File: src/rtl/gpio_pkg.sv
// rtl/gpio_pkg.sv - register map, CTRL/STATUS layouts and sequencer state encoding for gpio_ctrl
package gpio_pkg;

  localparam logic [2:0] REG_OUT      = 3'd0;
  localparam logic [2:0] REG_SET      = 3'd1;
  localparam logic [2:0] REG_CLR      = 3'd2;
  localparam logic [2:0] REG_TGL      = 3'd3;
  localparam logic [2:0] REG_PRESCALE = 3'd4;
  localparam logic [2:0] REG_PATTERN  = 3'd5;
  localparam logic [2:0] REG_CTRL     = 3'd6;
  localparam logic [2:0] REG_STATUS   = 3'd7;

  localparam logic [1:0] ST_IDLE = 2'd0;
  localparam logic [1:0] ST_RUN  = 2'd1;
  localparam logic [1:0] ST_DONE = 2'd2;

  // CTRL: bit0 RUN, bits[2:1] LAST, bit3 ONESHOT
  typedef struct packed {
    logic       oneshot;
    logic [1:0] last;
    logic       run;
  } ctrl_t;

  // STATUS: bit0 BUSY, bits[2:1] IDX, bit3 DONE
  typedef struct packed {
    logic       done;
    logic [1:0] idx;
    logic       busy;
  } status_t;

  function automatic logic [31:0] merge_bytes(input logic [31:0] old_val,
                                              input logic [31:0] new_val,
                                              input logic [3:0]  mask);
    for (int b = 0; b < 4; b++) begin
      merge_bytes[8*b +: 8] = mask[b] ? new_val[8*b +: 8] : old_val[8*b +: 8];
    end
  endfunction

endpackage

File: src/rtl/gpio_prescaler.sv
// rtl/gpio_prescaler.sv - reloadable down-counter producing a one-cycle tick on reaching zero
module gpio_prescaler #(
  parameter int PRESCALE_W = 24
) (
  input  logic                  clk,
  input  logic                  resetn,
  input  logic                  load,
  input  logic                  en,
  input  logic [PRESCALE_W-1:0] reload,
  output logic                  tick
);

  logic [PRESCALE_W-1:0] cnt_q;

  assign tick = en && !load && (cnt_q == '0);

  always_ff @(posedge clk) begin
    if (!resetn) begin
      cnt_q <= '0;
    end else if (load) begin
      cnt_q <= reload;
    end else if (en) begin
      cnt_q <= tick ? reload : cnt_q - PRESCALE_W'(1);
    end
  end

endmodule

File: src/rtl/gpio_ctrl.sv
// rtl/gpio_ctrl.sv - GPIO output register with set/clear/toggle and optional pattern sequencer
// Sequencer, PRESCALE, PATTERN, CTRL and STATUS exist only when GPIO_PATTERN_EN is defined.
module gpio_ctrl
  import gpio_pkg::*;
#(
  parameter int PRESCALE_W = 24
) (
  input  logic        clk,
  input  logic        resetn,
  input  logic        sel,
  input  logic [2:0]  addr,
  input  logic        we,
  input  logic        re,
  input  logic [31:0] wdata,
  input  logic [3:0]  wmask,
  output logic [31:0] rdata,
  output logic        ready,
  output logic [7:0]  gpio
);

  logic        accept;
  logic        wr;
  logic        cpu_out_wr;
  logic [7:0]  cpu_out_val;
  logic [7:0]  out_q;
  logic [31:0] rd_val;

  assign accept = sel && (we || re);
  assign wr     = sel && we;
  assign gpio   = out_q;

  always_comb begin
    cpu_out_wr  = wr && wmask[0] && (addr <= REG_TGL);
    cpu_out_val = wdata[7:0];
    case (addr[1:0])
      2'd1:    cpu_out_val = out_q | wdata[7:0];
      2'd2:    cpu_out_val = out_q & ~wdata[7:0];
      2'd3:    cpu_out_val = out_q ^ wdata[7:0];
      default: cpu_out_val = wdata[7:0];
    endcase
  end

  always_ff @(posedge clk) begin
    if (!resetn) begin
      ready <= 1'b0;
      rdata <= '0;
    end else begin
      ready <= accept;
      rdata <= (accept && re) ? rd_val : '0;
    end
  end

`ifdef GPIO_PATTERN_EN
  logic [PRESCALE_W-1:0] prescale_q;
  logic [31:0]           pattern_q;
  ctrl_t                 ctrl_q;
  ctrl_t                 ctrl_new;
  status_t               status;
  logic [1:0]            state_q;
  logic [1:0]            idx_q;
  logic [1:0]            idx_next;
  logic                  done_q;
  logic                  running;
  logic                  ctrl_wr;
  logic                  start;
  logic                  stop;
  logic                  step;
  logic                  finish;
  logic                  tick;

  assign running  = (state_q == ST_RUN);
  assign ctrl_new = ctrl_t'(wdata[3:0]);
  assign ctrl_wr  = wr && wmask[0] && (addr == REG_CTRL);
  assign start    = ctrl_wr && ctrl_new.run;
  assign stop     = ctrl_wr && !ctrl_new.run && running;
  // A CTRL write landing on a tick edge wins over stepping.
  assign step     = running && tick && !ctrl_wr;
  assign finish   = step && ctrl_q.oneshot && (idx_q == ctrl_q.last);
  assign idx_next = (idx_q >= ctrl_q.last) ? 2'd0 : idx_q + 2'd1;
  assign status   = status_t'{done_q, idx_q, running};

  gpio_prescaler #(
    .PRESCALE_W(PRESCALE_W)
  ) u_prescaler (
    .clk    (clk),
    .resetn (resetn),
    .load   (start),
    .en     (running),
    .reload (prescale_q),
    .tick   (tick)
  );

  always_ff @(posedge clk) begin
    if (!resetn) begin
      prescale_q <= '0;
      pattern_q  <= '0;
      ctrl_q     <= '0;
      state_q    <= ST_IDLE;
      idx_q      <= '0;
      done_q     <= 1'b0;
    end else begin
      if (wr && addr == REG_PRESCALE)
        prescale_q <= PRESCALE_W'(merge_bytes(32'(prescale_q), wdata, wmask));
      if (wr && addr == REG_PATTERN)
        pattern_q <= merge_bytes(pattern_q, wdata, wmask);
      if (ctrl_wr)
        ctrl_q <= ctrl_new;
      else if (finish)
        ctrl_q.run <= 1'b0;
      if (start) begin
        state_q <= ST_RUN;
        idx_q   <= '0;
        done_q  <= 1'b0;
      end else if (stop) begin
        state_q <= ST_IDLE;
      end else if (finish) begin
        state_q <= ST_DONE;
        done_q  <= 1'b1;
      end else if (step) begin
        idx_q <= idx_next;
      end
    end
  end

  // CPU writes to OUT override the sequencer byte; the index still advances.
  always_ff @(posedge clk) begin
    if (!resetn)
      out_q <= '0;
    else if (cpu_out_wr)
      out_q <= cpu_out_val;
    else if (start)
      out_q <= pattern_q[7:0];
    else if (step && !finish)
      out_q <= pattern_q[{idx_next, 3'b000} +: 8];
  end

  always_comb begin
    rd_val = '0;
    case (addr)
      REG_OUT:      rd_val = {24'h0, out_q};
      REG_PRESCALE: rd_val = 32'(prescale_q);
      REG_PATTERN:  rd_val = pattern_q;
      REG_CTRL:     rd_val = {28'h0, ctrl_q};
      REG_STATUS:   rd_val = {28'h0, status};
      default:      rd_val = '0;
    endcase
  end
`else
  logic [PRESCALE_W-1:0] unused_prescale_w;
  logic [27:0]           unused_wr_bits;

  assign unused_prescale_w = '0;
  assign unused_wr_bits    = {wdata[31:8], wmask[3:1], 1'b0};

  always_ff @(posedge clk) begin
    if (!resetn)
      out_q <= '0;
    else if (cpu_out_wr)
      out_q <= cpu_out_val;
  end

  always_comb begin
    rd_val = '0;
    if (addr == REG_OUT)
      rd_val = {24'h0, out_q};
  end
`endif

endmodule

File: config.mk
export PLATFORM = ihp-sg13g2
export DESIGN_NAME = gpio_ctrl
export DESIGN_NICKNAME = d
export VERILOG_FILES = /design/src/rtl/gpio_pkg.sv /design/src/rtl/gpio_prescaler.sv /design/src/rtl/gpio_ctrl.sv
export SDC_FILE = /design/constraint.sdc
export NUM_CORES = 1
export LEC_CHECK = 0
export ABC_AREA = 1
export BUFFER_PORTS_ARGS = -buffer_cell sg13g2_buf_2
export CAP_MARGIN = 10
export CORE_MARGIN = 24
export CORE_UTILIZATION = 35
export DETAILED_ROUTE_END_ITERATION = 16
export GPL_TIMING_DRIVEN = 1
export PLACE_DENSITY = 0.69
export SLEW_MARGIN = 25
export SYNTH_ARGS = -nofsm -noshare
export SYNTH_HDL_FRONTEND = slang
export SYNTH_SLANG_ARGS = --single-unit
File: constraint.sdc
create_clock -name clk -period 1.2 [get_ports clk]
set_input_delay 0.18 -clock clk [delete_from_list [all_inputs] [get_ports clk]]
set_output_delay 0.18 -clock clk [all_outputs]
set_load 0.02 [all_outputs]
==> impl_metrics.csv, run 1 <==
group,metric,value,unit
yosys,yosysWarningCount,1,
sta,drv_fanout,0,
global_route,grt_pass1_vias,931,
route,vias_per_cell,4.471,
route,routed_wl,4470,um
critical_path,required,1.26,ns
global_route,grt_max_degree,9,
sta,drv_slew,0,
clocking,cts_sinks,17,
power_and_ir_drop,p_leak,168.6,nW
clocking,clk_latency,0.19,ns
floorplanning,io-pin-count,85,
route,antenna_left,0,
sta,finClkSkew,0.006741,ns
global_route,antenna_found_initial,0,
cells_and_area,fillers,308,
route,vias,854,
cells_and_area,final_common_cell,"buf_2",
clocking,cts_resized,0,
sta,min_period,0.7612,ns
sta,worstMarginPinSlew,0.2568,ns
power_and_ir_drop,ir_drop,2.034,mV
sta,tns,0,ns
cells_and_area,drive_above_1_share,28.27,%
yosys,netlist_area,1827,sq um
clocking,cts_tree,"built",
critical_path,endpoint,"rdata[5]$_SDFF_PN0_",
sta,rsz0062_at_grt,"false",
cells_and_area,num_antenna_cells,0,
critical_path,crit_arrival,0.82,ns
route,drtIter0Drc,56,
floorplanning,rows,18,
critical_path,reg2reg_from,"gpio[0]$_SDFFE_PN0P_",
route,avgRoutedWirePerCell,23.40,um
cells_and_area,layout_common_cells,"buf_2 (33), nand2_1 (32), tielo (24)",
clocking,cts.clk_slew.worst_paths,0.04,ns
critical_path,crit_type,"in -> reg",
clocking,cts_setup_buffers,0,
cells_and_area,syn2layout_area_growth,26.71,%
critical_path,worstReg2RegEnd,"gpio[0]$_SDFFE_PN0P_",
route,dr.pass1.iters,4,
global_route,grt_overflow,0,
global_route,grt_use_total,4.376,%
placed_design,io_buffers,33,
floorplanning,die_x,120.3,um
sta,final.setup.worst_slack,0.4388,ns
clocking,cts_hold_buf,0,
sta,setup_violations,0,
critical_path,crit_path_end_kind,"flip-flop",
floorplanning,design.die.area,14460,sq um
floorplanning,dieHeight,120.3,um
sta,finalHoldViolations,0,
sta,fmax,1314,MHz
clocking,ctsHtreeMaxLevel,2,
placed_design,pre_cts_ws,0.2375,ns
critical_path,worstSetupStartpoint,"sel",
clocking,cts_buffers,5,
yosys,syn_area_per_cell,14.05,sq um
clocking,cts_buffer_depth,2,
worst_hold_path,hold_path.class,"in -> reg",
job,cap_viol_max_count,0,
route,drc_errors,0,
placed_design,hpwl,3711,um
placed_design,place.gp.congestion,0.5688,
sta,fin_crit_sh,63.44,%
global_route,grt_pass1_wl,6508,um
floorplanning,taps,0,
yosys,yosys.cell_types.count,19,
yosys,ys_seq_area_share,45.58,%
power_and_ir_drop,pwr_density_cell,521.8,nW/um^2
critical_path,ff2ff_path_depth,3,
floorplanning,core-area,4899,sq um
cells_and_area,fin_nets,234,
critical_path,start_kind,"input pin",
clocking,root_buffer,"buf_4",
yosys,ys_ff_latch,17,
floorplanning,start_util,37.30,%
sta,relSlewSlack,89.76,%
yosys,synthesis.instances,130,
critical_path,ff2ff_setup_slack,0.61,ns
critical_path,path_max_fanout,8,
outcome,status,"finished, final reports clean",
routing by layer:
metal / wire (um) / track usage [%]
Metal4: 31 / 0
Metal2: 2203 / 10.40
Metal5: 0 / 0
Metal3: 2235 / 7.416
stage by stage:
step	util [%]	power (mW)	hold slack, ns	std cells	instance area, sq um
CTS	47.26	1.209	0.1816	191	2315
detailed placement	45.44	0.9044	0.3099	183	2226
finish	47.26	1.208	0.1825	191	2315
global route	47.26	1.254	0.1861	191	2315
floorplan	-	0.8833	0.2761	169	2110
global placement	45.44	0.9004	0.3039	183	2226
synth_stat cells:
cell	number	area, sq um
inv_16	1	34.47
nand2_2	3	32.66
buf_1	24	174.2
inv_8	1	18.14
nor3_1	9	81.65
nor2_2	2	21.77
nand2_1	32	232.2
inv_2	1	7.258
nor2b_2	8	101.6
nor2_1	1	7.258
inv_1	10	54.43
a21oi_1	8	72.58
tielo	1	7.258
o21ai_1	8	72.58
dfrbpq_1	17	832.8
buf_16	1	45.36
nand3_1	1	9.072
buf_4	1	14.52
tiehi	1	7.258
cell type report:
class                      instances  area, sq um  share of cell area (%)
clock buffer                       5        72.58                   3.135
clock inverter                     3        16.33                  0.7053
inverter                          13        114.3                   4.937
multi-input combinational         72        631.4                   27.27
sequential                        17        832.8                   35.97
tie                               41        297.6                   12.85
timing repair buffer              40        350.2                   15.13
sequential cells by signal, summed over array words and instances (netlist names):
| signal | cells |
|---|---|
| gpio | 8 |
| rdata | 8 |
| ready | 1 |
logic make-up after synthesis:
logic type	Yosys count	share of synthesized area, %
simple gates	56	26.61
buf+inv	39	19.07
flops	17	45.58
compound gates	16	7.944
other cells	2	0.7944
critical path: stages:
cell and delay, ns:
buf_2 0.06, inv_1 0.04, nor3_1 0.15, nand3_1 0.11, buf_1 0.22, nor2b_2 0.07
worst min path at each step:
stage                    startpoint             endpoint  slack (ns)  cells past startpoint
2_1_floorplan                   sel     ready$_SDFF_PN0_        0.28                      2
3_3_place_gp   gpio[7]$_SDFFE_PN0P_  rdata[7]$_SDFF_PN0_        0.30                      1
3_5_place_dp   gpio[7]$_SDFFE_PN0P_  rdata[7]$_SDFF_PN0_        0.31                      1
4_1_cts                         sel     ready$_SDFF_PN0_        0.18                      3
5_1_grt                      resetn     ready$_SDFF_PN0_        0.19                      3
6_report                     resetn     ready$_SDFF_PN0_        0.18                      3
where the power goes:
group          internal (mW)  switching (mW)  total, mW
sequential             0.773         0.00297      0.776
combinational         0.0359          0.0905      0.126
clock                  0.160           0.145      0.306
No activity file was read; power rests on OpenSTA's default activity.
==> inputs of run 2 (changes only) <==
==> constraint.sdc (replaced) <==
create_clock -name clk -period 0.8 [get_ports clk]
set_input_delay 0.12 -clock clk [delete_from_list [all_inputs] [get_ports clk]]
set_output_delay 0.12 -clock clk [all_outputs]
set_load 0.02 [all_outputs]
==> run 2 against run 1 <==
Clock-buffer cell count stayed put. Combinational power is 57% higher. Global-route usage up 0.086 points. Sequential cell count did not move. Via count down 1.2%. Die area stayed put. Cell count rose by 1.0%. Critical path depth shrank 5. Utilization is 0.89 points higher.
==> impl_metrics.csv, run 2 (synthesis results as in run 1) <==
group,metric,value,unit
outcome,status,"finished, final reports clean",
critical_path,crit_family,"flip-flops",
route,drc_errors,0,
floorplanning,die_x,120.3,um
sta,worstMarginPinSlew,0.1885,ns
sta,finClkSkew,0.003534,ns
route,dr.pass1.iters,4,
global_route,antenna_found_initial,0,
floorplanning,core-area,4899,sq um
sta,min_period,0.6487,ns
critical_path,crit_type,"reg -> out",
cells_and_area,syn2layout_area_growth,29.10,%
placed_design,place.gp.congestion,0.5725,
cells_and_area,final_common_cell,"buf_2",
cells_and_area,multi_input_area,631.4,sq um
cells_and_area,layout_common_cells,"buf_2 (36), nand2_1 (32), tielo (24)",
cells_and_area,num_antenna_cells,0,
floorplanning,rows,18,
sta,setup_violations,0,
sta,relSlewSlack,92.48,%
clocking,cts_buffers,5,
critical_path,path_max_fanout,4,
power_and_ir_drop,pwr_density_cell,767.3,nW/um^2
critical_path,ff2ff_setup_slack,0.17,ns
clocking,root_buffer,"buf_4",
global_route,grt_pass1_wl,6559,um
floorplanning,start_util,37.30,%
sta,whs,0.1151,ns
sta,drv_fanout,0,
critical_path,crit_arrival,0.53,ns
clocking,cts_buffer_depth,2,
critical_path,critPathSlowestCell,"dfrbpq_1",
sta,finalHoldViolations,0,
critical_path,crit_path_end_kind,"primary output",
clocking,cts_hold_buf,0,
critical_path,critPathBufInv,1,
placed_design,hpwl,3797,um
global_route,grt_use_total,4.462,%
cells_and_area,drive_above_1_share,30.57,%
clocking,cts_resized,0,
cells_and_area,final_core_util,48.15,%
floorplanning,taps,0,
global_route,grt_overflow,0,
critical_path,critical-path-max-stage-delay,0.22,ns
clocking,cts_tree,"built",
clocking,cts_sinks,17,
floorplanning,dieHeight,120.3,um
power_and_ir_drop,power.total,1.810,mW
worst_hold_path,hp-start,"resetn",
clocking,cts.clk_slew.worst_paths,0.04,ns
power_and_ir_drop,ir_drop,6.584,mV
sta,fmax,1541,MHz
critical_path,crit_chain,"buf_2",
worst_hold_path,hold_path.class,"in -> reg",
global_route,grt_max_degree,9,
worst_hold_path,hold_depth,3,
cells_and_area,fillers,312,
critical_path,ff2ff_path_depth,3,
floorplanning,io-pin-count,85,
sta,rsz0062_at_grt,"false",
critical_path,required,0.68,ns
route,drtIter0Drc,76,
route,avgRoutedWirePerCell,23.09,um
sta,fin_crit_sh,81.09,%
clocking,clk_latency,0.19,ns
critical_path,worstReg2RegEnd,"gpio[1]$_SDFFE_PN0P_",
cells_and_area,regArea,832.8,sq um
job,cap_viol_max_count,0,
placed_design,io_buffers,33,
route,routed_wl,4456,um
placed_design,place_inst,185,
sta,drv_slew,0,
critical_path,reg2reg_from,"gpio[1]$_SDFFE_PN0P_",
clocking,cts_setup_buffers,0,
route,vias,844,
clocking,ctsHtreeMaxLevel,2,
power_and_ir_drop,p_leak,166.5,nW
placed_design,pre_cts_ws,-0.02998,ns
global_route,grt_pass1_vias,903,
cells_and_area,layout.cells.non_filler,193,
route,vias_per_cell,4.373,
floorplanning,design.die.area,14460,sq um
route,antenna_left,0,
critical_path,start_kind,"flip-flop",
sta,final.setup.worst_slack,0.1513,ns
worst_hold_path,holdPathEnd,"ready$_SDFF_PN0_",
cells_and_area,fin_nets,236,
## run 2: cell count changes in the layout (fill, tap and decap cells not counted)
| cell | previous run | this run |
|---|---|---|
| buf_4 | 5 | 6 |
| buf_1 | 7 | 4 |
| buf_2 | 33 | 36 |
| buf_8 | 0 | 1 |
## run 2: through the flow
| stage | cell area, sq um | setup TNS, ns |
|---|---|---|
| 6_report | 2359 | 0 |
| 4_1_cts | 2359 | 0 |
| 3_5_place_dp | 2270 | -0.1940 |
| 2_1_floorplan | 2110 | 0 |
| 5_1_grt | 2359 | 0 |
| 3_3_place_gp | 2270 | 0 |
## run 2: layer usage
layer | vias to the layer above | routed length, um | track usage (%)
Metal5 | - | 0 | 0
Metal4 | 0 | 103 | 0
Metal3 | 16 | 2175 | 7.265
Metal2 | 351 | 2177 | 10.99
Metal1 | 477 | - | -
## run 2: worst max-delay path by stage
stage,startpoint,endpoint,slack [ns],cells past startpoint
after global routing,gpio[6]$_SDFFE_PN0P_,gpio[6],0.1,1
after CTS,gpio[6]$_SDFFE_PN0P_,gpio[6],0.14,1
final,gpio[4]$_SDFFE_PN0P_,gpio[4],0.15,1
after floorplan,addr[1],rdata[0]$_SDFF_PN0_,0.09,7
after detailed placement,addr[0],rdata[2]$_SDFF_PN0_,-0.03,7
after global placement,addr[0],rdata[0]$_SDFF_PN0_,0.006,7
## run 2: worst min-delay path: stages
cell and delay, ns:
buf_2 0.06, inv_2 0.04, nor3_1 0.05
## run 2: where the power goes
| part | internal, mW | total, mW | switching, mW |
|---|---|---|---|
| logic | 0.0609 | 0.198 | 0.137 |
| clock network | 0.241 | 0.448 | 0.208 |
| registers | 1.16 | 1.16 | 0.00440 |
| total | 1.46 | 1.81 | 0.349 |
## run 2: layout make-up
class	instances	share of cell area [%]
flip-flops and latches	17	35.31
multi-input cells	72	26.77
repair buffers	42	16.69
tie cells	41	12.62
inverters	13	4.846
clock buffers	5	3.077
clock inverters	3	0.6923
==> inputs of run 3 (changes only) <==
--- a/config.mk
+++ b/config.mk
@@ -5,14 +5,13 @@
 export SDC_FILE = /design/constraint.sdc
 export NUM_CORES = 1
 export LEC_CHECK = 0
-export ABC_AREA = 1
+export ABC_AREA = 0
 export BUFFER_PORTS_ARGS = -buffer_cell sg13g2_buf_2
 export CAP_MARGIN = 10
 export CORE_MARGIN = 24
 export CORE_UTILIZATION = 35
 export DETAILED_ROUTE_END_ITERATION = 16
 export GPL_TIMING_DRIVEN = 1
-export PLACE_DENSITY = 0.69
 export SLEW_MARGIN = 25
 export SYNTH_ARGS = -nofsm -noshare
 export SYNTH_HDL_FRONTEND = slang
==> run 3 against run 2 <==
Critical path depth unchanged. Clock skew increased by 0.0053 ns. Setup slack got worse by 0.027 ns. Largest cell class is now multi-input combinational cells. Cell count increased by 21%. Total power increased by 8.4%. Die area increased by 15%. Clock power increased by 3%. Global-route usage decreased by 0.16 points. Synthesized area increased by 25%. Worst hold slack got worse by 0.017 ns. First-iteration DRC count decreased by 22%. Synthesized cell count increased by 28%.
==> impl_metrics.csv, run 3 <==
group,metric,value,unit
outcome,status,"finished, final reports clean",
worst_hold_path,hp-start,"sel",
sta,rsz0062_at_grt,"false",
floorplanning,core-area,6096,sq um
yosys,netlist_area,2288,sq um
sta,min_period,0.6754,ns
critical_path,worstSetupStartpoint,"gpio[7]$_SDFFE_PN0P_",
route,routed_wl,5199,um
global_route,antenna_found_initial,0,
clocking,root_buffer,"buf_4",
critical_path,reg2reg_from,"gpio[6]$_SDFFE_PN0P_",
floorplanning,io-pin-count,85,
worst_hold_path,hold_depth,3,
sta,worstMarginPinSlew,0.1383,ns
global_route,grt_pass1_vias,1169,
floorplanning,taps,0,
power_and_ir_drop,intPower,1.545,mW
yosys,synthesis.instances,166,
route,vias,1139,
worst_hold_path,holdPathEnd,"ready$_SDFF_PN0_",
global_route,grt_pass1_wl,7797,um
critical_path,critPathBufInv,1,
clocking,cts_buffers,5,
sta,fin_crit_sh,84.42,%
cells_and_area,layout_common_cells,"and2_1 (41), buf_2 (41), nand4_1 (24), tielo (24), nor2b_1 (23)",
job,cap_viol_max_count,0,
route,dr.pass1.iters,4,
route,avgRoutedWirePerCell,22.31,um
yosys,syn_area_per_cell,13.78,sq um
critical_path,crit_path_end_kind,"primary output",
yosys,ys_ff_latch,17,
critical_path,path_max_fanout,6,
placed_design,placed_area,2767,sq um
clocking,cts.clk_slew.worst_paths,0.05,ns
route,drc_errors,0,
cells_and_area,syn2layout_area_growth,24.82,%
cells_and_area,drive_above_1_share,24.03,%
yosys,synth_xor_area_share,0,%
critical_path,critical-path-max-stage-delay,0.24,ns
critical_path,crit_arrival,0.56,ns
yosys,ys.flop_type,"dfrbpq_1",
clocking,clk_latency,0.19,ns
power_and_ir_drop,power_switching,417.1,uW
power_and_ir_drop,p_leak,214.6,nW
power_and_ir_drop,clockPowerShare,23.4,%
yosys,synthSimpleGateAreaFrac,41.08,%
yosys,synth_most_common_cell,"and2_1",
clocking,cts_resized,0,
power_and_ir_drop,ir_drop,6.056,mV
placed_design,hpwl,4250,um
power_and_ir_drop,seq_power_share,61.1,%
power_and_ir_drop,pwr_density_cell,687.2,nW/um^2
yosys,muxShareOfSynthArea,0,%
placed_design,io_buffers,33,
cells_and_area,fin_nets,276,
sta,tns,0,ns
cells_and_area,layout.cells.non_filler,233,
route,drtIter0Drc,59,
clocking,cts_hold_buf,0,
route,routed-wl-metal3,2378,um
yosys,yosys.cell_types.count,18,
yosys,synth_top_cell_by_area,"dfrbpq_1",
yosys,ys_seq_area_share,36.40,%
critical_path,crit_chain,"buf_2",
power_and_ir_drop,sw_frac_of_total,21.25,%
sta,drv_slew,0,
critical_path,ff2ff_setup_slack,0.13,ns
sta,finalHoldViolations,0,
yosys,synth.area.top_cells,"dfrbpq_1 (36%), and2_1 (16%), nand4_1 (11%)",
global_route,grt_use_total,4.301,%
power_and_ir_drop,pwr-share-comb,15.5,%
yosys,netlist.area_leader.share,36.40,%
yosys,synth_compound_area_share,6.966,%
floorplanning,die_x,128.9,um
clocking,cts_sinks,17,
critical_path,ff2ff_path_depth,3,
clocking,cts_buffer_depth,2,
sta,setup_violations,0,
clocking,ctsHtreeMaxLevel,2,
sta,relSlewSlack,94.49,%
critical_path,crit_family,"flip-flops",
floorplanning,start_util,37.53,%
sta,drv_fanout,0,
floorplanning,rows,20,
sta,finClkSkew,0.008861,ns
critical_path,worstReg2RegEnd,"gpio[6]$_SDFFE_PN0P_",
cells_and_area,num_antenna_cells,0,
sta,fmax,1481,MHz
global_route,grt_overflow,0,
route,wl_metal4,49,um
route,antenna_left,0,
floorplanning,dieHeight,128.9,um
critical_path,crit_type,"reg -> out",
clocking,cts_tree,"built",
cells_and_area,final_area,2856,sq um
floorplanning,design.die.area,16600,sq um
yosys,synth_comb_area_leader,"simple AND/OR/NAND/NOR gates",
yosys,synthTopCellsByCount,"and2_1 (41), buf_1 (25), nand4_1 (24)",
global_route,grt_max_degree,9,
yosys,yosysWarningCount,1,
critical_path,critPathSlowestCell,"dfrbpq_1",
worst_hold_path,hold_path.class,"in -> reg",
placed_design,place_inst,225,
critical_path,start_kind,"flip-flop",
placed_design,place.gp.congestion,0.4867,
critical_path,required,0.68,ns
clocking,cts_setup_buffers,0,
route,vias_per_cell,4.888,
route,wl_metal2,2771,um
## run 3: cell count changes after synthesis, sizes merged, moves of 2 or more
| cell | previous run | this run |
|---|---|---|
| nor2b | 8 | 25 |
| a22oi | 0 | 8 |
| nand4 | 0 | 24 |
| nand2b | 0 | 2 |
| inv | 13 | 0 |
| buf | 26 | 34 |
| and2 | 0 | 41 |
| a21oi | 8 | 0 |
| nor3 | 9 | 0 |
| nand2 | 35 | 2 |
## run 3: worst max-delay path by stage
stage / to / slack (ns) / cells after the start
after global placement: rdata[5]$_SDFF_PN0_ / -0.03 / 5
after floorplan: rdata[0]$_SDFF_PN0_ / 0.07 / 4
final: gpio[7] / 0.12 / 1
after detailed placement: rdata[5]$_SDFF_PN0_ / -0.04 / 5
after global routing: gpio[6]$_SDFFE_PN0P_ / 0.04 / 3
after CTS: gpio[3] / 0.11 / 1
## run 3: area by class of cell
cell class | count | area, sq um
tie cells | 41 | 297.6
multi-input cells | 113 | 1100
clock inverters | 3 | 16.33
clock buffers | 5 | 72.58
flip-flops and latches | 17 | 832.8
repair buffers | 54 | 537.1
fillers | 393 | 3241
## run 3: per-layer routing
metal / GRT usage [%] / part of all wire [%]
Metal2: 10.38 / 53
Metal3: 7.179 / 46
Metal4: 0 / 0.94
Metal5: 0 / 0
## run 3: cells by family (layout without fill, tap and decap cells)
kind of cell,count (synthesis),in the layout
AOI/OAI and AO/OA,16,16
other,2,41
DFF,17,17
and+or+nand+nor,97,97
buffers and inverters,34,62
## run 3: power groups by stage
| stage | combinational [mW] | sequential [mW] | clock [mW] |
|---|---|---|---|
| after floorplan | 0.216 | 1.22 | 0 |
| after global placement | 0.296 | 1.21 | 0 |
| after detailed placement | 0.298 | 1.21 | 0 |
| after CTS | 0.299 | 1.20 | 0.483 |
| after global routing | 0.337 | 1.20 | 0.518 |
| final | 0.304 | 1.20 | 0.460 |
## run 3: metrics by stage
step / worst slack, ns / hold WS (ns) / total power [mW] / utilization (%)
global route: 0.04206 / 0.09014 / 2.057 / 46.85
CTS: 0.1059 / 0.09045 / 1.981 / 46.85
detailed placement: -0.04065 / 0.2991 / 1.511 / 45.39
floorplan: 0.06999 / 0.2117 / 1.438 / -
global placement: -0.03250 / 0.2997 / 1.509 / 45.39
finish: 0.1246 / 0.09849 / 1.963 / 46.85
